[config.mk]
export PLATFORM = ihp-sg13g2
export DESIGN_NAME = ar_req_arbiter
export DESIGN_NICKNAME = d
export VERILOG_FILES = /design/src/rtl/ar_req_arbiter.sv
export SDC_FILE = /design/constraint.sdc
export NUM_CORES = 1
export LEC_CHECK = 0
export BUFFER_PORTS_ARGS = -buffer_cell sg13g2_buf_4
export CORE_ASPECT_RATIO = 1.25
export CORE_MARGIN = 24
export CORE_UTILIZATION = 52
export DETAILED_ROUTE_END_ITERATION = 10
export GPL_ROUTABILITY_DRIVEN = 0
export GPL_TIMING_DRIVEN = 0
export PLACE_DENSITY = 0.95
export SLEW_MARGIN = 20
export SYNTH_ARGS = -nofsm -noshare
export SYNTH_HDL_FRONTEND = slang
export SYNTH_SLANG_ARGS = --single-unit
[constraint.sdc]
create_clock -name clk -period 4.85 [get_ports clk]
set_input_delay 0.2425 -clock clk [delete_from_list [all_inputs] [get_ports clk]]
set_output_delay 0.2425 -clock clk [all_outputs]
set_load 0.005 [all_outputs]
[src/rtl/ar_req_arbiter.sv]
// Round-robin AR request arbiter with internal tag allocation and tag recycling.
// Optional build macro AR_ARB_QOS_EN restricts competition to the highest-QoS valid requesters.
module ar_req_arbiter #(
  parameter int NUM_REQ    = 4,
  parameter int ID_WIDTH   = 4,
  parameter int ADDR_WIDTH = 32,
  parameter int LEN_WIDTH  = 8,
  parameter int TAG_WIDTH  = 4,
  localparam int SRC_W     = $clog2(NUM_REQ)
) (
  input  logic                          clk,
  input  logic                          rst,
  input  logic [NUM_REQ-1:0]            in_valid,
  output logic [NUM_REQ-1:0]            in_ready,
  input  logic [NUM_REQ*ID_WIDTH-1:0]   in_id,
  input  logic [NUM_REQ*ADDR_WIDTH-1:0] in_addr,
  input  logic [NUM_REQ*LEN_WIDTH-1:0]  in_len,
  input  logic [NUM_REQ*3-1:0]          in_size,
  input  logic [NUM_REQ*2-1:0]          in_burst,
  input  logic [NUM_REQ*4-1:0]          in_qos,
  output logic                          out_valid,
  input  logic                          out_ready,
  output logic [ID_WIDTH-1:0]           out_id,
  output logic [ADDR_WIDTH-1:0]         out_addr,
  output logic [LEN_WIDTH-1:0]          out_len,
  output logic [2:0]                    out_size,
  output logic [1:0]                    out_burst,
  output logic [3:0]                    out_qos,
  output logic [TAG_WIDTH-1:0]          out_tagid,
  output logic [SRC_W-1:0]              out_src,
  input  logic                          rel_valid,
  input  logic [TAG_WIDTH-1:0]          rel_tag,
  output logic [TAG_WIDTH:0]            tags_busy,
  output logic                          tag_err
);

  localparam int NUM_TAGS = 2 ** TAG_WIDTH;
  localparam logic [TAG_WIDTH:0] CNT_ONE = 1;

  // Handshakes: a beat transfers on a clock edge where valid && ready are both high;
  // valid never depends on ready, and the output beat is held stable until accepted.

  logic [ID_WIDTH-1:0]   id_a    [NUM_REQ];
  logic [ADDR_WIDTH-1:0] addr_a  [NUM_REQ];
  logic [LEN_WIDTH-1:0]  len_a   [NUM_REQ];
  logic [2:0]            size_a  [NUM_REQ];
  logic [1:0]            burst_a [NUM_REQ];
  logic [3:0]            qos_a   [NUM_REQ];

  for (genvar k = 0; k < NUM_REQ; k++) begin : g_unpack
    assign id_a[k]    = in_id[k*ID_WIDTH +: ID_WIDTH];
    assign addr_a[k]  = in_addr[k*ADDR_WIDTH +: ADDR_WIDTH];
    assign len_a[k]   = in_len[k*LEN_WIDTH +: LEN_WIDTH];
    assign size_a[k]  = in_size[k*3 +: 3];
    assign burst_a[k] = in_burst[k*2 +: 2];
    assign qos_a[k]   = in_qos[k*4 +: 4];
  end

  logic [SRC_W-1:0]    rr_ptr;
  logic [NUM_TAGS-1:0] tag_map;
  logic [NUM_REQ-1:0]  elig;
  logic [SRC_W-1:0]    win;
  logic [TAG_WIDTH-1:0] free_tag;
  logic                free_any;
  logic                stage_open;
  logic                grant;
  logic                rel_ok;
  logic                rel_bad;
  logic [NUM_TAGS-1:0] set_mask;
  logic [NUM_TAGS-1:0] clr_mask;
  int                  scan_idx;

`ifdef AR_ARB_QOS_EN
  logic [3:0] max_qos;

  always_comb begin
    max_qos = '0;
    elig    = '0;
    for (int k = 0; k < NUM_REQ; k++) begin
      if (in_valid[k] && (qos_a[k] > max_qos)) max_qos = qos_a[k];
    end
    for (int k = 0; k < NUM_REQ; k++) begin
      elig[k] = in_valid[k] && (qos_a[k] == max_qos);
    end
  end
`else
  assign elig = in_valid;
`endif

  // Scan downwards so the last hit is the first eligible requester at or after rr_ptr.
  always_comb begin
    win      = '0;
    scan_idx = 0;
    for (int i = NUM_REQ - 1; i >= 0; i--) begin
      scan_idx = int'(rr_ptr) + i;
      if (scan_idx >= NUM_REQ) scan_idx = scan_idx - NUM_REQ;
      if (elig[scan_idx]) win = SRC_W'(scan_idx);
    end
  end

  always_comb begin
    free_tag = '0;
    for (int t = NUM_TAGS - 1; t >= 0; t--) begin
      if (!tag_map[t]) free_tag = TAG_WIDTH'(t);
    end
  end

  assign free_any   = ~&tag_map;
  assign stage_open = !out_valid || out_ready;
  assign grant      = stage_open && free_any && (|in_valid);
  assign rel_ok     = rel_valid && tag_map[rel_tag];
  assign rel_bad    = rel_valid && !tag_map[rel_tag];
  assign set_mask   = grant  ? (NUM_TAGS'(1) << free_tag) : '0;
  assign clr_mask   = rel_ok ? (NUM_TAGS'(1) << rel_tag)  : '0;

  always_comb begin
    in_ready = '0;
    if (grant) in_ready[win] = 1'b1;
  end

  always_ff @(posedge clk or posedge rst) begin
    if (rst) begin
      out_valid <= 1'b0;
      out_id    <= '0;
      out_addr  <= '0;
      out_len   <= '0;
      out_size  <= '0;
      out_burst <= '0;
      out_qos   <= '0;
      out_tagid <= '0;
      out_src   <= '0;
      rr_ptr    <= '0;
    end else if (grant) begin
      out_valid <= 1'b1;
      out_id    <= id_a[win];
      out_addr  <= addr_a[win];
      out_len   <= len_a[win];
      out_size  <= size_a[win];
      out_burst <= burst_a[win];
      out_qos   <= qos_a[win];
      out_tagid <= free_tag;
      out_src   <= win;
      rr_ptr    <= (win == SRC_W'(NUM_REQ - 1)) ? '0 : win + SRC_W'(1);
    end else if (out_ready) begin
      out_valid <= 1'b0;
    end
  end

  // Grant only ever sets a free tag and release only clears a busy one, so masks never overlap.
  always_ff @(posedge clk or posedge rst) begin
    if (rst) begin
      tag_map   <= '0;
      tags_busy <= '0;
      tag_err   <= 1'b0;
    end else begin
      tag_map <= (tag_map | set_mask) & ~clr_mask;
      case ({grant, rel_ok})
        2'b10:   tags_busy <= tags_busy + CNT_ONE;
        2'b01:   tags_busy <= tags_busy - CNT_ONE;
        default: tags_busy <= tags_busy;
      endcase
      if (rel_bad) tag_err <= 1'b1;
    end
  end

endmodule
[ihp-sg13g2_excerpts/config.mk]
# From ihp-sg13g2/config.mk (excerpt)
# The design's config.mk overrides what is set with ?=.
export DONT_USE_CELLS += \
sg13g2_lgcp_1 \
sg13g2_sighold \
sg13g2_slgcp_1 \
sg13g2_dfrbp_2
export IO_PLACER_V ?= Metal2
export IO_PLACER_H ?= Metal3
export CORE_MARGIN ?= 17.5
export PLACE_DENSITY ?= 0.65
export MIN_ROUTING_LAYER    ?= Metal2
export MAX_ROUTING_LAYER    ?= Metal5
[ihp-sg13g2_excerpts/tech.lef]
# From ihp-sg13g2/lef/sg13g2_tech.lef (excerpt)
LAYER Metal1
  TYPE ROUTING ;
  DIRECTION HORIZONTAL ;
  PITCH 0.42 ;
  WIDTH 0.16 ;
END Metal1
LAYER Metal2
  TYPE ROUTING ;
  DIRECTION VERTICAL ;
  PITCH 0.48 ;
  WIDTH 0.20 ;
END Metal2
LAYER Metal3
  TYPE ROUTING ;
  DIRECTION HORIZONTAL ;
  PITCH 0.42 ;
  WIDTH 0.20 ;
END Metal3
LAYER Metal4
  TYPE ROUTING ;
  DIRECTION VERTICAL ;
  PITCH 0.48 ;
  WIDTH 0.20 ;
END Metal4
LAYER Metal5
  TYPE ROUTING ;
  DIRECTION HORIZONTAL ;
  PITCH 0.42 ;
  WIDTH 0.20 ;
END Metal5
# From ihp-sg13g2/lef/sg13g2_stdcell.lef (excerpt)
SITE CoreSite
  CLASS CORE ;
  SIZE 0.48 BY 3.78 ;
END CoreSite
[ihp-sg13g2_excerpts/setRC.tcl]
# From ihp-sg13g2/setRC.tcl (excerpt)
# kohm/um and pF/um, for estimates until the routed wires are extracted.
set_layer_rc -layer Metal2 -resistance 2.53519E-03 -capacitance 1.69121E-04
set_layer_rc -layer Metal3 -resistance 1.54329E-03 -capacitance 1.82832E-04
set_layer_rc -layer Metal4 -resistance 6.31424E-04 -capacitance 1.66454E-04
set_layer_rc -layer Metal5 -resistance 6.84051E-04 -capacitance 8.57431E-05
set_wire_rc -signal -resistance 2.07259E-03 -capacitance 1.73072E-04
set_wire_rc -clock -resistance 2.48603E-03 -capacitance 1.44812E-04
[ihp-sg13g2_excerpts/cells.lib]
/* Parts of the Liberty data used for synthesis and timing (excerpt, values as in the source). It
   holds, for a selection of cell families, the type with the most instances after synthesis (run
   1). Some cells of the worst setup path after layout (run 1) are included. Delay tables are given
   for some arcs of that path. Other cells, attributes and tables are omitted. */
/* ihp-sg13g2/lib/sg13g2_stdcell_typ_1p20V_25C.lib */
library (sg13g2_stdcell_typ_1p20V_25C) {
  delay_model : table_lookup;
  capacitive_load_unit (1,pf);
  leakage_power_unit : "1pW";
  time_unit : "1ns";
  voltage_unit : "1V";
  nom_temperature : 25;
  nom_voltage : 1.2;
  operating_conditions (sg13g2_stdcell_typ_1p20V_25C) {
    process : 1;
    temperature : 25;
    voltage : 1.2;
  }
  lu_table_template (TIMING_DELAY_7x7ds1) {
    variable_1 : input_net_transition;
    variable_2 : total_output_net_capacitance;
  }
  cell (sg13g2_a22oi_1) {
    area : 10.8486;
    cell_leakage_power : 138.865;
    pin (Y) {
      direction : "output";
      function : "!((A1*A2)+(B1*B2))";
    }
    pin (A1) {
      direction : "input";
      capacitance : 0.00310361;
    }
    pin (A2) {
      direction : "input";
      capacitance : 0.00309569;
    }
    pin (B1) {
      direction : "input";
      capacitance : 0.00303787;
    }
    pin (B2) {
      direction : "input";
      capacitance : 0.00301539;
    }
  }
  cell (sg13g2_buf_1) {
    area : 7.2576;
    pin (X) {
      direction : "output";
      function : "A";
      timing () {
        related_pin : "A";
        timing_sense : positive_unate;
        timing_type : combinational;
        cell_rise (TIMING_DELAY_7x7ds1) {
          index_1 ("0.0186, 0.0966, 0.174, 0.3294, 0.6408, 1.263, 2.5074");
          index_2 ("0.001, 0.0234, 0.039, 0.0648, 0.108, 0.18, 0.3");
          values ( \
            "0.0497009, 0.115315, 0.158891, 0.230819, 0.350969, 0.551218, 0.884669", \
            "0.0829743, 0.149228, 0.192875, 0.26469, 0.385024, 0.585176, 0.91895", \
            "0.103788, 0.170779, 0.214343, 0.286279, 0.406452, 0.606907, 0.940268", \
            "0.132908, 0.202704, 0.246186, 0.317797, 0.437829, 0.63809, 0.971759", \
            "0.172056, 0.249008, 0.292117, 0.363637, 0.483223, 0.683356, 1.01661", \
            "0.224761, 0.315172, 0.358203, 0.429152, 0.5489, 0.747993, 1.08054", \
            "0.295565, 0.406667, 0.45348, 0.525325, 0.64542, 0.845755, 1.1786" \
          );
        }
      }
    }
    pin (A) {
      direction : "input";
      capacitance : 0.00226339;
    }
  }
  cell (sg13g2_dfrbpq_1) {
    area : 48.9888;
    cell_leakage_power : 510.516;
    pin (Q) {
      direction : "output";
      function : "IQ";
    }
    pin (CLK) {
      direction : "input";
      capacitance : 0.00276968;
    }
    pin (D) {
      direction : "input";
      capacitance : 0.00141962;
    }
    pin (RESET_B) {
      direction : "input";
      capacitance : 0.00508666;
    }
    ff (IQ,IQN) {
      clear : "RESET_B'";
      clocked_on : "CLK";
      next_state : "D";
    }
  }
  cell (sg13g2_inv_1) {
    area : 5.4432;
    cell_leakage_power : 63.0032;
    pin (Y) {
      direction : "output";
      function : "!(A)";
    }
    pin (A) {
      direction : "input";
      capacitance : 0.00286745;
    }
  }
  cell (sg13g2_mux2_1) {
    area : 18.144;
    cell_leakage_power : 246.339;
    pin (X) {
      direction : "output";
      function : "(!S*A0)+(S*A1)";
    }
    pin (A0) {
      direction : "input";
      capacitance : 0.00278055;
    }
    pin (A1) {
      direction : "input";
      capacitance : 0.00288461;
    }
    pin (S) {
      direction : "input";
      capacitance : 0.00505031;
    }
  }
  cell (sg13g2_nand2_1) {
    area : 7.2576;
    pin (Y) {
      direction : "output";
      function : "!(A*B)";
      timing () {
        related_pin : "A";
        timing_sense : negative_unate;
        timing_type : combinational;
        cell_fall (TIMING_DELAY_7x7ds1) {
          index_1 ("0.0186, 0.0966, 0.174, 0.3294, 0.6408, 1.263, 2.5074");
          index_2 ("0.001, 0.0234, 0.039, 0.0648, 0.108, 0.18, 0.3");
          values ( \
            "0.0301493, 0.124142, 0.187883, 0.29313, 0.469409, 0.762919, 1.25192", \
            "0.0529312, 0.165599, 0.230177, 0.335584, 0.511926, 0.805905, 1.2946", \
            "0.0657727, 0.201198, 0.27019, 0.377409, 0.55381, 0.84744, 1.33675", \
            "0.083334, 0.257155, 0.338092, 0.455491, 0.636576, 0.930417, 1.41947", \
            "0.108238, 0.339725, 0.442995, 0.58445, 0.789091, 1.09727, 1.58804", \
            "0.142924, 0.458353, 0.594399, 0.778627, 1.03151, 1.38982, 1.91688", \
            "0.191579, 0.617376, 0.80621, 1.05328, 1.38733, 1.84044, 2.47157" \
          );
        }
      }
    }
    pin (A) {
      direction : "input";
      capacitance : 0.00288593;
    }
    pin (B) {
      direction : "input";
      capacitance : 0.00297812;
    }
  }
  cell (sg13g2_nor2_1) {
    area : 7.2576;
    cell_leakage_power : 82.9235;
    pin (Y) {
      direction : "output";
      function : "!(A+B)";
    }
    pin (A) {
      direction : "input";
      capacitance : 0.00304068;
    }
    pin (B) {
      direction : "input";
      capacitance : 0.00291906;
    }
  }
}
# Cells and area after synthesis (run 1), for the excerpt's cell types
synth_cells_by_type:
  columns: ["lib_cell", "n", "total_area_um2"]
  rows:
  - ["dfrbpq_1", 84, 4115.1]
  - ["mux2_1", 59, 1070.5]
  - ["inv_1", 23, 125.2]
  - ["a22oi_1", 18, 195.3]
  - ["nor2_1", 14, 101.6]
  - ["buf_1", 9, 65.3]
  - ["nand2_1", 7, 50.8]
  - ["types not in the excerpt (24)", 185, 3683.2]
  - ["all cells", 399, 9407.0]

# Slew, load and delay along the final worst setup path (run 1)
# With extracted wires. A load is pins plus wire; the timer also models wire resistance, so a delay can differ from the table's value at that load.
layout_launch:
  path_kind: "register -> output"
  launch_clock_arrival_ns: 0.2940
layout_path_arcs:
  columns: ["lib_cell", "pins", "edge_in_out", "input_wire_delay_ns", "input_slew_ns", "fanout", "output_load_pF", "cell_delay_ns"]
  rows:
  - ["dfrbpq_1", "CLK to Q", "rise to fall", 0.0000, 0.0281, 1, 0.0039, 0.1660]
  - ["buf_2", "A to X", "fall to fall", 0.0000, 0.0222, 7, 0.0332, 0.1055]
  - ["nand2b_1", "B to Y", "fall to rise", 0.0008, 0.0629, 1, 0.0095, 0.0690]
  - ["o21ai_1", "B1 to Y", "rise to fall", 0.0001, 0.0580, 1, 0.0043, 0.0564]
  - ["a221oi_1", "B1 to Y", "fall to rise", 0.0000, 0.0534, 1, 0.0106, 0.1942]
  - ["buf_1", "A to X", "rise to rise", 0.0002, 0.1935, 2, 0.0212, 0.1679]
  - ["buf_8", "A to X", "rise to rise", 0.0004, 0.0954, 3, 0.0424, 0.1090]
  - ["buf_1", "A to X", "rise to rise", 0.0012, 0.0363, 8, 0.1000, 0.3352]
  - ["buf_4", "A to X", "rise to rise", 0.0005, 0.4088, 3, 0.0256, 0.2253]
  - ["buf_1", "A to X", "rise to rise", 0.0002, 0.0570, 8, 0.0624, 0.2405]
  - ["nand2_1", "A to Y", "rise to fall", 0.0002, 0.2580, 4, 0.0243, 0.2354]
  - ["nor3_1", "C to Y", "fall to rise", 0.0004, 0.1830, 1, 0.0069, 0.1560]
  - ["buf_4", "A to X", "rise to rise", 0.0001, 0.1415, 1, 0.0091, 0.1365]
layout_path_end:
  arrival_time_ns: 2.4950
  t_required_ns: 4.6075
  slack_ns: 2.1125

==> results of run 1 <==
[layout make-up]
type	count	area [um^2]	area share [%]
repair buffers	326	4470	30.4
inverters	23	125	0.852
multi-input cells	254	4630	31.5
plain buffers	38	533	3.63
clock buffers	17	749	5.10
flip-flops and latches	84	4120	28.0
clock inverters	12	65.3	0.445
[registers in the layout (all words and copies together) (netlist names)]
name / cells
out_size: 3
out_len: 8
tag_err: 1
out_tagid: 4
tags_busy: 5
out_src: 2
out_addr: 32
out_id: 4
out_valid: 1
tag_map: 16
out_burst: 2
rr_ptr: 2
out_qos: 4
[cells by family (layout without fill, tap and decap cells)]
| logic type | after synthesis | in the layout | share of synthesized area, % |
|---|---|---|---|
| muxes | 116 | 116 | 34.3 |
| DFF | 84 | 84 | 43.7 |
| buffers and inverters | 61 | 416 | 7.00 |
| and+or+nand+nor | 80 | 80 | 8.20 |
| xor gates and xnor gates | 7 | 7 | 1.08 |
| AOI/OAI and AO/OA | 51 | 51 | 5.70 |
[final timing paths]
path,start,endpoint,cells after the start
worst max-delay path,rr_ptr[1]$_DFFE_PP0P_,in_ready[3],12
worst min-delay path,rel_valid,tag_err$_DFFE_PP0P_,2
worst max register to register,rr_ptr[1]$_DFFE_PP0P_,out_addr[21]$_DFFE_PP0P_,11
worst min register to register,tags_busy[4]$_DFFE_PP0P_,tags_busy[4]$_DFFE_PP0P_,1
max in group asynchronous,rst,out_addr[28]$_DFFE_PP0P_,5
min in group asynchronous,rst,out_valid$_DFFE_PP0P_,3
[metal layers]
metal	up-vias	share of wire, %	track usage (%)
Metal1	2352	-	-
Metal5	-	0.10	0
Metal2	2529	50	36.4
Metal3	307	42	20.8
Metal4	8	7.8	0.890
[synthesized netlist by cell type (all sizes together)]
cell    instances  area share [%]
a21oi          12             1.2
and2            7            0.68
buf            38             5.7
nor2b          11             1.1
mux4           56              23
or3             1            0.14
nor2           15             1.2
a221oi          5            0.77
a21o            4            0.54
nor3            2            0.19
nand4           6            0.69
mux2           60              12
dfrbpq         84              44
xnor2           7             1.1
nand3           8            0.77
nand2           7            0.54
o21ai          12             1.2
inv            23             1.3
nand2b          6            0.58
a22oi          18             2.1
nor4            2            0.23
and4            4            0.64
and3            7            0.95
nand3b          4            0.54
[power groups by stage]
stage,clock network [mW],registers (mW),logic [mW]
finish,0.728,1.54,1.60
floorplan,0,1.49,0.877
CTS,0.733,1.54,1.59
detailed placement,0,1.53,1.57
global route,0.761,1.57,1.68
global placement,0,1.52,1.46
[metrics by stage]
stage | cell area (um^2) | utilization, % | setup slack, ns
6_report | 14700 | 83.1 | 2.11
4_1_cts | 14700 | 83.1 | 2.07
2_1_floorplan | 9410 | - | 2.94
3_3_place_gp | 13600 | 77.0 | 2.40
5_1_grt | 14700 | 83.1 | 1.90
3_5_place_dp | 13900 | 78.5 | 2.42
==> impl_results.md, run 1 <==
* Crit-path cells: buf_2, nand2b_1, o21ai_1, a221oi_1, buf_1, buf_8, buf_1, buf_4, buf_1, nand2_1, nor3_1, buf_4
* Violated checks: max-fanout violations
* DR WL Metal3 at 15000 um
* Post-CTS setup buffer count at 0
* FILL cells at 490
* Hold Crit Class: input pin to register
* Max-fanout violation count at 1
* H-Tree Depth at 4
* Rows at 39
* Final ANT Viol Nets at 0
* Most common cell after layout, fill and taps aside: buf_4
* Share of cells above drive strength 1 at 45.0%
* Die width at 168 um
* Later-pin clock latency in the skew report at 0.29 ns
* HPWL after detailed placement at 28200 um
* Final Hold Fails at 0
* Critical Path Fanout Max at 8
* Sequential share of the synthesized area at 43.7%
* Fin crit period at 2.74 ns
* Switching pwr at 1.02 mW
* VDD IR max at 3310 uV
* WP buf/inv at 7
* Critical Path Sink Type: output port
* Slew of the pin with the lowest slew margin at 0.417 ns
* Final Skew at 0.00476 ns
* Final TNS setup at 0 ns
* CP max stage delay at 0.34 ns
* Netlist cell types at 31
* Die height at 198 um
* Metal4 wire length at 2750 um
* Crit path max-delay family: buffers and inverters
* RSZ-0062 raised after global routing: false
* NumNets Final at 968
* Clock sink count at 84
* Post-route clock period utilization at 56.4%
* Synth Net Count at 623
* Startpoint types: register
* Fmax achieved at 365 MHz
* Total CTS buffers at 17
* Synth Area per Inst at 23.6 um^2
* Die ar. at 0.0334 mm^2
* Metal2 Wirelength at 17500 um
* Status: complete, but fails checks
* Drt pass-1 iters at 7
* Syn Std Cell Area at 0.00941 mm^2
* Register bit total from synthesis at 84
* Fin cells at 754
* Mapped Cells at 399
* Most frequent cells in the layout: buf_4 (301), dfrbpq_1 (84), mux2_1 (59)
* CP max stage cell: buf_1
* Cell leakage power at 377 nW
* Finish-stage setup viols at 0
* Clk network pwr share at 18.8%
* GR Overflow Total at 0
* Dpl cells at 725
* Number of vias per cell at 6.89
* Logic pwr share at 41.3%
* Worst Path Required at 4.61 ns
* Tapcells at 0
* Final wirelength at 35200 um
* Pwr dens at 263 mW/mm^2
* Tot Pwr at 3.87 mW
* Synth-to-Final Area Change at 56.2%
* First-pass GRT wire length at 48900 um
* Total GRT Usage at 14.0%
* Cts hold-fix bufs at 0
* Worst reg-to-reg setup slack at 2.49 ns
* Clock buffer depth at 2
* Vias after detailed routing at 5196
* DRC viols at 0
* Worst Path Arrival at 2.50 ns
* Post_cts resized at 0
* Antenna violations before repair at 0
* Largest net degree at the start of global routing at 17
* Sequential power share at 39.8%
* # Max-Cap Violations at 0
* Crit path top cell by count: buf_1
* Sw Share at 26.3%
* Min Hold Slack at 0.158 ns
* Ports at 294
* Antenna diodes at 0
* Worst setup path class: register to output port
* Port bufs at 290
* Pins over their slew limit at 0
* Int Power at 2.85 mW
* Worst rel slew slack at 83.4%
* Vias in the first global route at 5365
* Core area at 0.0177 mm^2
* Drt initial violations at 468
* CTS root buf: buf_8
* Avg WL per Cell at 46.7 um
* Initial Utilization at 53.2%
* CTS tree: done
* Yosys warns at 1
* CTS clk-pin slew, worst paths at 0.03 ns
Power figures use the tool's default switching activity.
==> inputs of run 2 (changes only) <==
- CORE_UTILIZATION: 52 -> 48
- PLACE_DENSITY: 0.95 -> 0.91
- clock period: 4.85 -> 2.7 ns (I/O delays scaled with it)
==> run 2 against run 1 <==
The run still ends with max-fanout violations unresolved. Total power up 78%. Flip-flop and latch count unchanged. Clock power up 80%. Core utilization down 5.1 points. Clock skew up 0.0022 ns. Combinational power up 76%. Die area up 6.1%. Cell count up 0.13%. Critical path depth unchanged. Sequential power up 79%. Critical path type unchanged. Largest power group unchanged. Highest routed layer unchanged.
==> impl_results.md, run 2 (synthesis results as in run 1) <==
* Status: complete, but fails checks
* Violated checks: max-fanout violations
* Area of the multi-input gates at 0.00463 mm^2 (unchanged)
* Later-pin clock latency in the skew report at 0.30 ns (about the same)
* Tapcells at 0 (unchanged)
* Finish-stage setup viols at 0 (unchanged)
* Post-route clock period utilization at 90.3%
* WP buf/inv at 7 (unchanged)
* Drt pass-1 iters at 4 (-3)
* Final ANT Viol Nets at 0 (unchanged)
* Core area at 0.0189 mm^2 (+6.7%)
* Final Skew at 0.00697 ns (+0.00221 ns)
* Synth-to-Final Area Change at 56.3% (about the same)
* Pins over their slew limit at 0 (unchanged)
* Worst Path Arrival at 2.30 ns (-0.20 ns)
* Ports at 294 (unchanged)
* Crit path max-delay family: buffers and inverters
* Fin cells at 755 (+0.13%)
* VDD IR max at 6160 uV (+86%)
* Critical Path Sink Type: output port
* HPWL after detailed placement at 27600 um (-2.3%)
* DRC viols at 0 (unchanged)
* Design Area, Final at 0.0147 mm^2 (about the same)
* Die width at 173 um (+2.9%)
* Max-fanout violation count at 1 (unchanged)
* Rows at 40 (+2.6%)
* CTS root buf: buf_8
* Final wirelength at 31900 um (-9.6%)
* CTS tree: done
* Dpl cells at 726 (+0.14%)
* Hold Crit Class: input pin to register
* Pwr dens at 467 mW/mm^2 (+78%)
* Final TNS setup at 0 ns (unchanged)
* H-Tree Depth at 4 (unchanged)
* Final Hold Fails at 0 (unchanged)
* Most frequent cells in the layout: buf_4 (301), dfrbpq_1 (84), mux2_1 (59)
* RSZ-0062 raised after global routing: false
* Fmax achieved at 410 MHz
* NumNets Final at 969 (+0.10%)
* Drt initial violations at 276 (-41%)
* First-pass GRT wire length at 44800 um (-8.3%)
* Largest net degree at the start of global routing at 17 (unchanged)
* Post-CTS setup buffer count at 0 (unchanged)
* Antenna diodes at 0 (unchanged)
* Fin crit period at 2.44 ns
* Tot Pwr at 6.87 mW (+78%)
* Most flop-heavy register: out_addr
* Worst rel slew slack at 83.0% (-0.34 points)
* Clock buffer depth at 2 (unchanged)
* CP max stage cell: buf_1
* Top Registers: out_addr x32, tag_map x16, out_len x8
* GR Overflow Total at 0 (unchanged)
* Clock sink count at 84 (unchanged)
* Setup WS pre-CTS at 0.400 ns (-2.02 ns)
* Initial Utilization at 49.9% (-3.3 points)
* Startpoint types: register
* Crit-path cells: buf_2, nand2b_1, o21ai_1, a221oi_1, buf_1, buf_8, buf_2, buf_4, buf_1, nand2_1, nor3_1, buf_4
* Most common cell after layout, fill and taps aside: buf_4
* CP max stage delay at 0.24 ns (-0.10 ns)
* Slew of the pin with the lowest slew margin at 0.425 ns (+0.00850 ns)
* Cell leakage power at 443 nW (+18%)
* FILL cells at 630 (+29%)
* Antenna violations before repair at 0 (unchanged)
* Placed instance area at 0.0139 mm^2 (about the same)
* # Max-Cap Violations at 0 (unchanged)
* Total CTS buffers at 17 (unchanged)
* Vias after detailed routing at 4829 (-7.1%)
* Avg WL per Cell at 42.2 um (-9.7%)
* Port bufs at 290 (unchanged)
* Share of cells above drive strength 1 at 45.0% (+0.073 points)
* Total GRT Usage at 11.9% (-2.1 points)
* Die height at 205 um (+3.1%)
* Setup WS post-layout at 0.262 ns (-1.85 ns)
* Critical Path Fanout Max at 8 (unchanged)
* CTS clk-pin slew, worst paths at 0.03 ns (about the same)
* Worst Path Required at 2.57 ns (-2.04 ns)
* Die ar. at 0.0354 mm^2 (+6.1%)
* Number of vias per cell at 6.40 (-7.2%)
* Number of flip-flops in the largest register at 32 (unchanged)
* FF+latch area at 0.00412 mm^2 (unchanged)
* Vias in the first global route at 5174 (-3.6%)
* Worst setup path class: register to output port
## run 2: cell count changes in the layout (fill, tap and decap cells not counted)
| cell | before | now |
|---|---|---|
| buf_2 | 11 | 12 |
## run 2: area by class of cell
class	instances	area share [%]
Multi-Input combinational cell	254	31.5
Buffer	38	3.63
Inverter	23	0.852
Sequential cell	84	28.0
Timing Repair Buffer	327	30.5
Clock buffer	17	5.10
Clock inverter	12	0.444
## run 2: routing by layer
layer / GRT usage [%] / wire (um)
Metal5: 0 / 64
Metal3: 18.4 / 14000
Metal2: 29.7 / 16300
Metal4: 0.950 / 1540
## run 2: final timing paths
path	slack (ns)	from	cells after the start	to
worst min register to register	0.28	tags_busy[4]$_DFFE_PP0P_	1	tags_busy[4]$_DFFE_PP0P_
worst max register to register	0.63	rr_ptr[1]$_DFFE_PP0P_	11	out_addr[10]$_DFFE_PP0P_
worst max-delay path	0.26	rr_ptr[1]$_DFFE_PP0P_	12	in_ready[3]
min in group asynchronous	0.42	rst	4	out_valid$_DFFE_PP0P_
worst min-delay path	0.04	rel_valid	2	tag_err$_DFFE_PP0P_
max in group asynchronous	1.95	rst	5	out_addr[1]$_DFFE_PP0P_
## run 2: power breakdown
part | internal (mW) | switching (mW) | total (mW)
sequential | 2.47 | 0.280 | 2.75
combinational | 1.75 | 1.07 | 2.82
clock | 0.900 | 0.406 | 1.31
## run 2: through the flow
step,utilization [%],hold WS (ns)
6_report,77.9,0.0377
5_1_grt,77.9,0.0182
4_1_cts,77.9,0.0293
3_5_place_dp,73.6,0.278
3_3_place_gp,72.2,0.276
2_1_floorplan,-,0.259
## run 2: repair_timing
action                                  4_1_cts  5_1_grt
endpoints found under the setup margin        0        1
hold endpoints to repair                      0        0
resized for setup                             0        1
hold buffers                                  0        0
==> inputs of run 3 (changes only) <==
- ABC_AREA: unset -> 1
==> run 3 against run 2 <==
The flow still finishes with violations (max-fanout violations). Count of clock-buffer cells in the layout did not move. Fmax grew 27%. Core utilization rose by 0.55 points. Via count grew 31%. Sequential power is 5% higher. Design area up 1.1%. Global-route usage increased by 0.76 points. Cell count up 35%. Synthesized cell count up 62%. Critical path type is now register to register. Highest routed layer unchanged.
==> impl_results.md, run 3 <==
* Status: complete, but fails checks
* Violated checks: max-fanout violations
* Vias after detailed routing at 6333 (+31%)
* Number of flip-flops in the largest register at 32 (unchanged)
* Post_cts resized at 0 (unchanged)
* Register bit total from synthesis at 84 (unchanged)
* FF+latch area at 0.00412 mm^2 (unchanged)
* Drt initial violations at 444 (+61%)
* Int Power at 5.74 mW (+12%)
* Number of vias per cell at 6.23 (-2.5%)
* Slew of the pin with the lowest slew margin at 0.315 ns (-0.111 ns)
* Synth Net Count at 871 (+40%)
* CTS root buf: buf_8
* Switching pwr at 2.99 mW (+70%)
* Share of cells above drive strength 1 at 35.9% (-9.1 points)
* Antenna diodes at 0 (unchanged)
* Crit path max-delay family: buffers and inverters
* Clock buffer depth at 2 (unchanged)
* Final ANT Viol Nets at 0 (unchanged)
* Crit-path cells: buf_8, inv_4, nand2_2, nand2_1, nor2_2, nor2_1, o21ai_1, nand2_2, a21oi_2, inv_4, nor2_2, buf_8, buf_8, buf_1, a22oi_1, a21oi_1, nand2b_1
* CTS tree: done
* Avg WL per Cell at 34.0 um (-19%)
* Finish-stage setup viols at 0 (unchanged)
* Cell taking the most area after synthesis: dfrbpq_1
* Netlist cell types at 28 (-9.7%)
* WP buf/inv at 6 (-1)
* Antenna violations before repair at 0 (unchanged)
* Main synth FF type: dfrbpq_1
* Syn Std Cell Area at 0.00947 mm^2 (+0.66%)
* Synth-to-Final Area Change at 57.0%
* Crit path top cell by count: buf_8
* FILL cells at 800 (+27%)
* Fin crit period at 1.92 ns (-0.522 ns)
* RSZ-0062 raised after global routing: false
* Tapcells at 0 (unchanged)
* Worst setup path class: register to register
* First-pass GRT wire length at 49300 um (+10%)
* Metal4 wire length at 2530 um (+64%)
* Metal2 Wirelength at 17900 um (+10%)
* Die width at 174 um (+0.24%)
* Initial Utilization at 50.0% (+0.13 points)
* GR Overflow Total at 0 (unchanged)
* Vias in the first global route at 6240 (+21%)
* Worst Path Required at 2.88 ns (+0.31 ns)
* Die ar. at 0.0356 mm^2 (+0.49%)
* Most flop-heavy register: out_addr
* Sw Share at 34.2% (+8.7 points)
* Yosys top cell area share at 43.5% (-0.27 points)
* Post-route clock period utilization at 70.9% (-19 points)
* CTS clk-pin slew, worst paths at 0.03 ns (about the same)
* Total GRT Usage at 12.7% (+0.76 points)
* Logic pwr share at 52.0% (+11 points)
* Cts hold-fix bufs at 0 (unchanged)
* Clk network pwr share at 15.1% (-3.9 points)
* Total CTS buffers at 17 (unchanged)
* Die height at 205 um (+0.25%)
* Final Skew at 0.00806 ns (+0.00109 ns)
* Worst rel slew slack at 87.5% (+4.4 points)
* Synth Area per Inst at 14.6 um^2 (-38%)
* Critical Path Fanout Max at 8 (unchanged)
* # Max-Cap Violations at 0 (unchanged)
* Area of the multi-input gates at 0.00435 mm^2 (-6.2%)
* Yosys warns at 1 (unchanged)
* Ports at 294 (unchanged)
* Mapped Cells at 647 (+62%)
* Pwr dens at 587 mW/mm^2 (+26%)
* Worst reg-to-reg setup slack at 0.78 ns (+0.15 ns)
* H-Tree Depth at 4 (unchanged)
* Clock sink count at 84 (unchanged)
* Sequential share of the synthesized area at 43.5% (-0.27 points)
* Synth area leaders: dfrbpq_1 (43%), a22oi_1 (10%), a21oi_1 (7.7%)
* Core area at 0.0189 mm^2 (+0.38%)
* HPWL after detailed placement at 29300 um (+6.2%)
* Rows at 40 (unchanged)
* CP max stage cell: buf_1
* DR WL Metal3 at 14000 um (+0.45%)
* Final Hold Fails at 0 (unchanged)
* Cell leakage power at 409 nW (-7.8%)
* Hold Crit Class: input pin to register
* Final TNS setup at 0 ns (unchanged)
* Later-pin clock latency in the skew report at 0.30 ns (about the same)
* Sequential power share at 32.9% (-7.1 points)
* Fmax achieved at 522 MHz (+27%)
* Most common cell after layout, fill and taps aside: buf_4
* CP max stage delay at 0.21 ns (-0.03 ns)
* VDD IR max at 14700 uV (+140%)
* Placed instance area at 0.0140 mm^2 (+1.2%)
* Largest net degree at the start of global routing at 17 (unchanged)
* Top Registers: out_addr x32, tag_map x16, out_len x8
* Final wirelength at 34500 um (+8.4%)
* Worst Path Arrival at 2.09 ns (-0.21 ns)
* Max-fanout violation count at 1 (unchanged)
* Most frequent cell after synthesis: a22oi_1
* Drt pass-1 iters at 5 (+1)
* NumNets Final at 1230 (+27%)
* Startpoint types: register
* Synth cell count leaders: a22oi_1 (91), dfrbpq_1 (84), a21oi_1 (80)
* Pins over their slew limit at 0 (unchanged)
* Post-CTS setup buffer count at 0 (unchanged)
* Critical Path Sink Type: register
* Port bufs at 291 (+0.34%)
* DRC viols at 0 (unchanged)
* Design Area, Final at 0.0149 mm^2 (+1.1%)
* Most frequent cells in the layout: buf_4 (300), a22oi_1 (91), dfrbpq_1 (84)
-- run 3: area by class of cell --
class	count	area share [%]
buffer	44	4.70
clock buffer	17	5.04
clock inverter	12	0.439
inverter	53	2.08
multi-input combinational	466	29.2
sequential	84	27.7
timing repair buffer	340	30.8
-- run 3: final timing paths --
kind,start,endpoint,cells after the start
min in group asynchronous,rst,tag_map[4]$_DFF_PP0_,3
max in group asynchronous,rst,tag_map[11]$_DFF_PP0_,5
worst max-delay path,rr_ptr[0]$_DFFE_PP0P_,out_len[5]$_DFFE_PP0P_,17
worst min-delay path,rel_valid,tag_err$_DFFE_PP0P_,3
worst min register to register,out_addr[14]$_DFFE_PP0P_,out_addr[14]$_DFFE_PP0P_,2
worst max register to register,rr_ptr[0]$_DFFE_PP0P_,out_len[5]$_DFFE_PP0P_,17
-- run 3: per-layer routing --
| layer | global-route usage, % | share of wire, % |
|---|---|---|
| Metal3 | 18.1 | 41 |
| Metal2 | 33.8 | 52 |
| Metal4 | 0.663 | 7.3 |
| Metal5 | 0 | 0.16 |
-- run 3: tightest hold or removal path: stages --
cell and delay, ns:
buf_4 0.06, nand3_1 0.04, nand2b_1 0.06
-- run 3: logic make-up after synthesis --
group | after synthesis | share of synthesized area [%]
AND/OR/NAND/NOR | 254 | 22.4
AO/OA/AOI/OAI | 208 | 22.9
buffers and inverters | 97 | 10.6
flip-flops | 84 | 43.5
XOR/XNOR | 4 | 0.613
-- run 3: power groups by stage --
stage	sequential [mW]	clock (mW)	combinational, mW
finish	2.88	1.32	4.54
global route	2.92	1.38	4.91
CTS	2.87	1.33	4.50
detailed placement	2.87	0	4.48
global placement	2.87	0	4.19
floorplan	2.82	0	2.68
-- run 3: metrics by stage --
stage                     setup WS [ns]  instances  hold WS [ns]  power (mW)  utilization [%]
after floorplan                   0.902        647         0.248        5.49                -
final                             0.785       1016        0.0452        8.73             78.5
after global routing              0.612       1016        0.0269        9.20             78.5
after global placement            0.257        938         0.276        7.06             72.3
after CTS                         0.794       1016        0.0256        8.70             78.5
after detailed placement          0.827        987         0.289        7.35             74.2
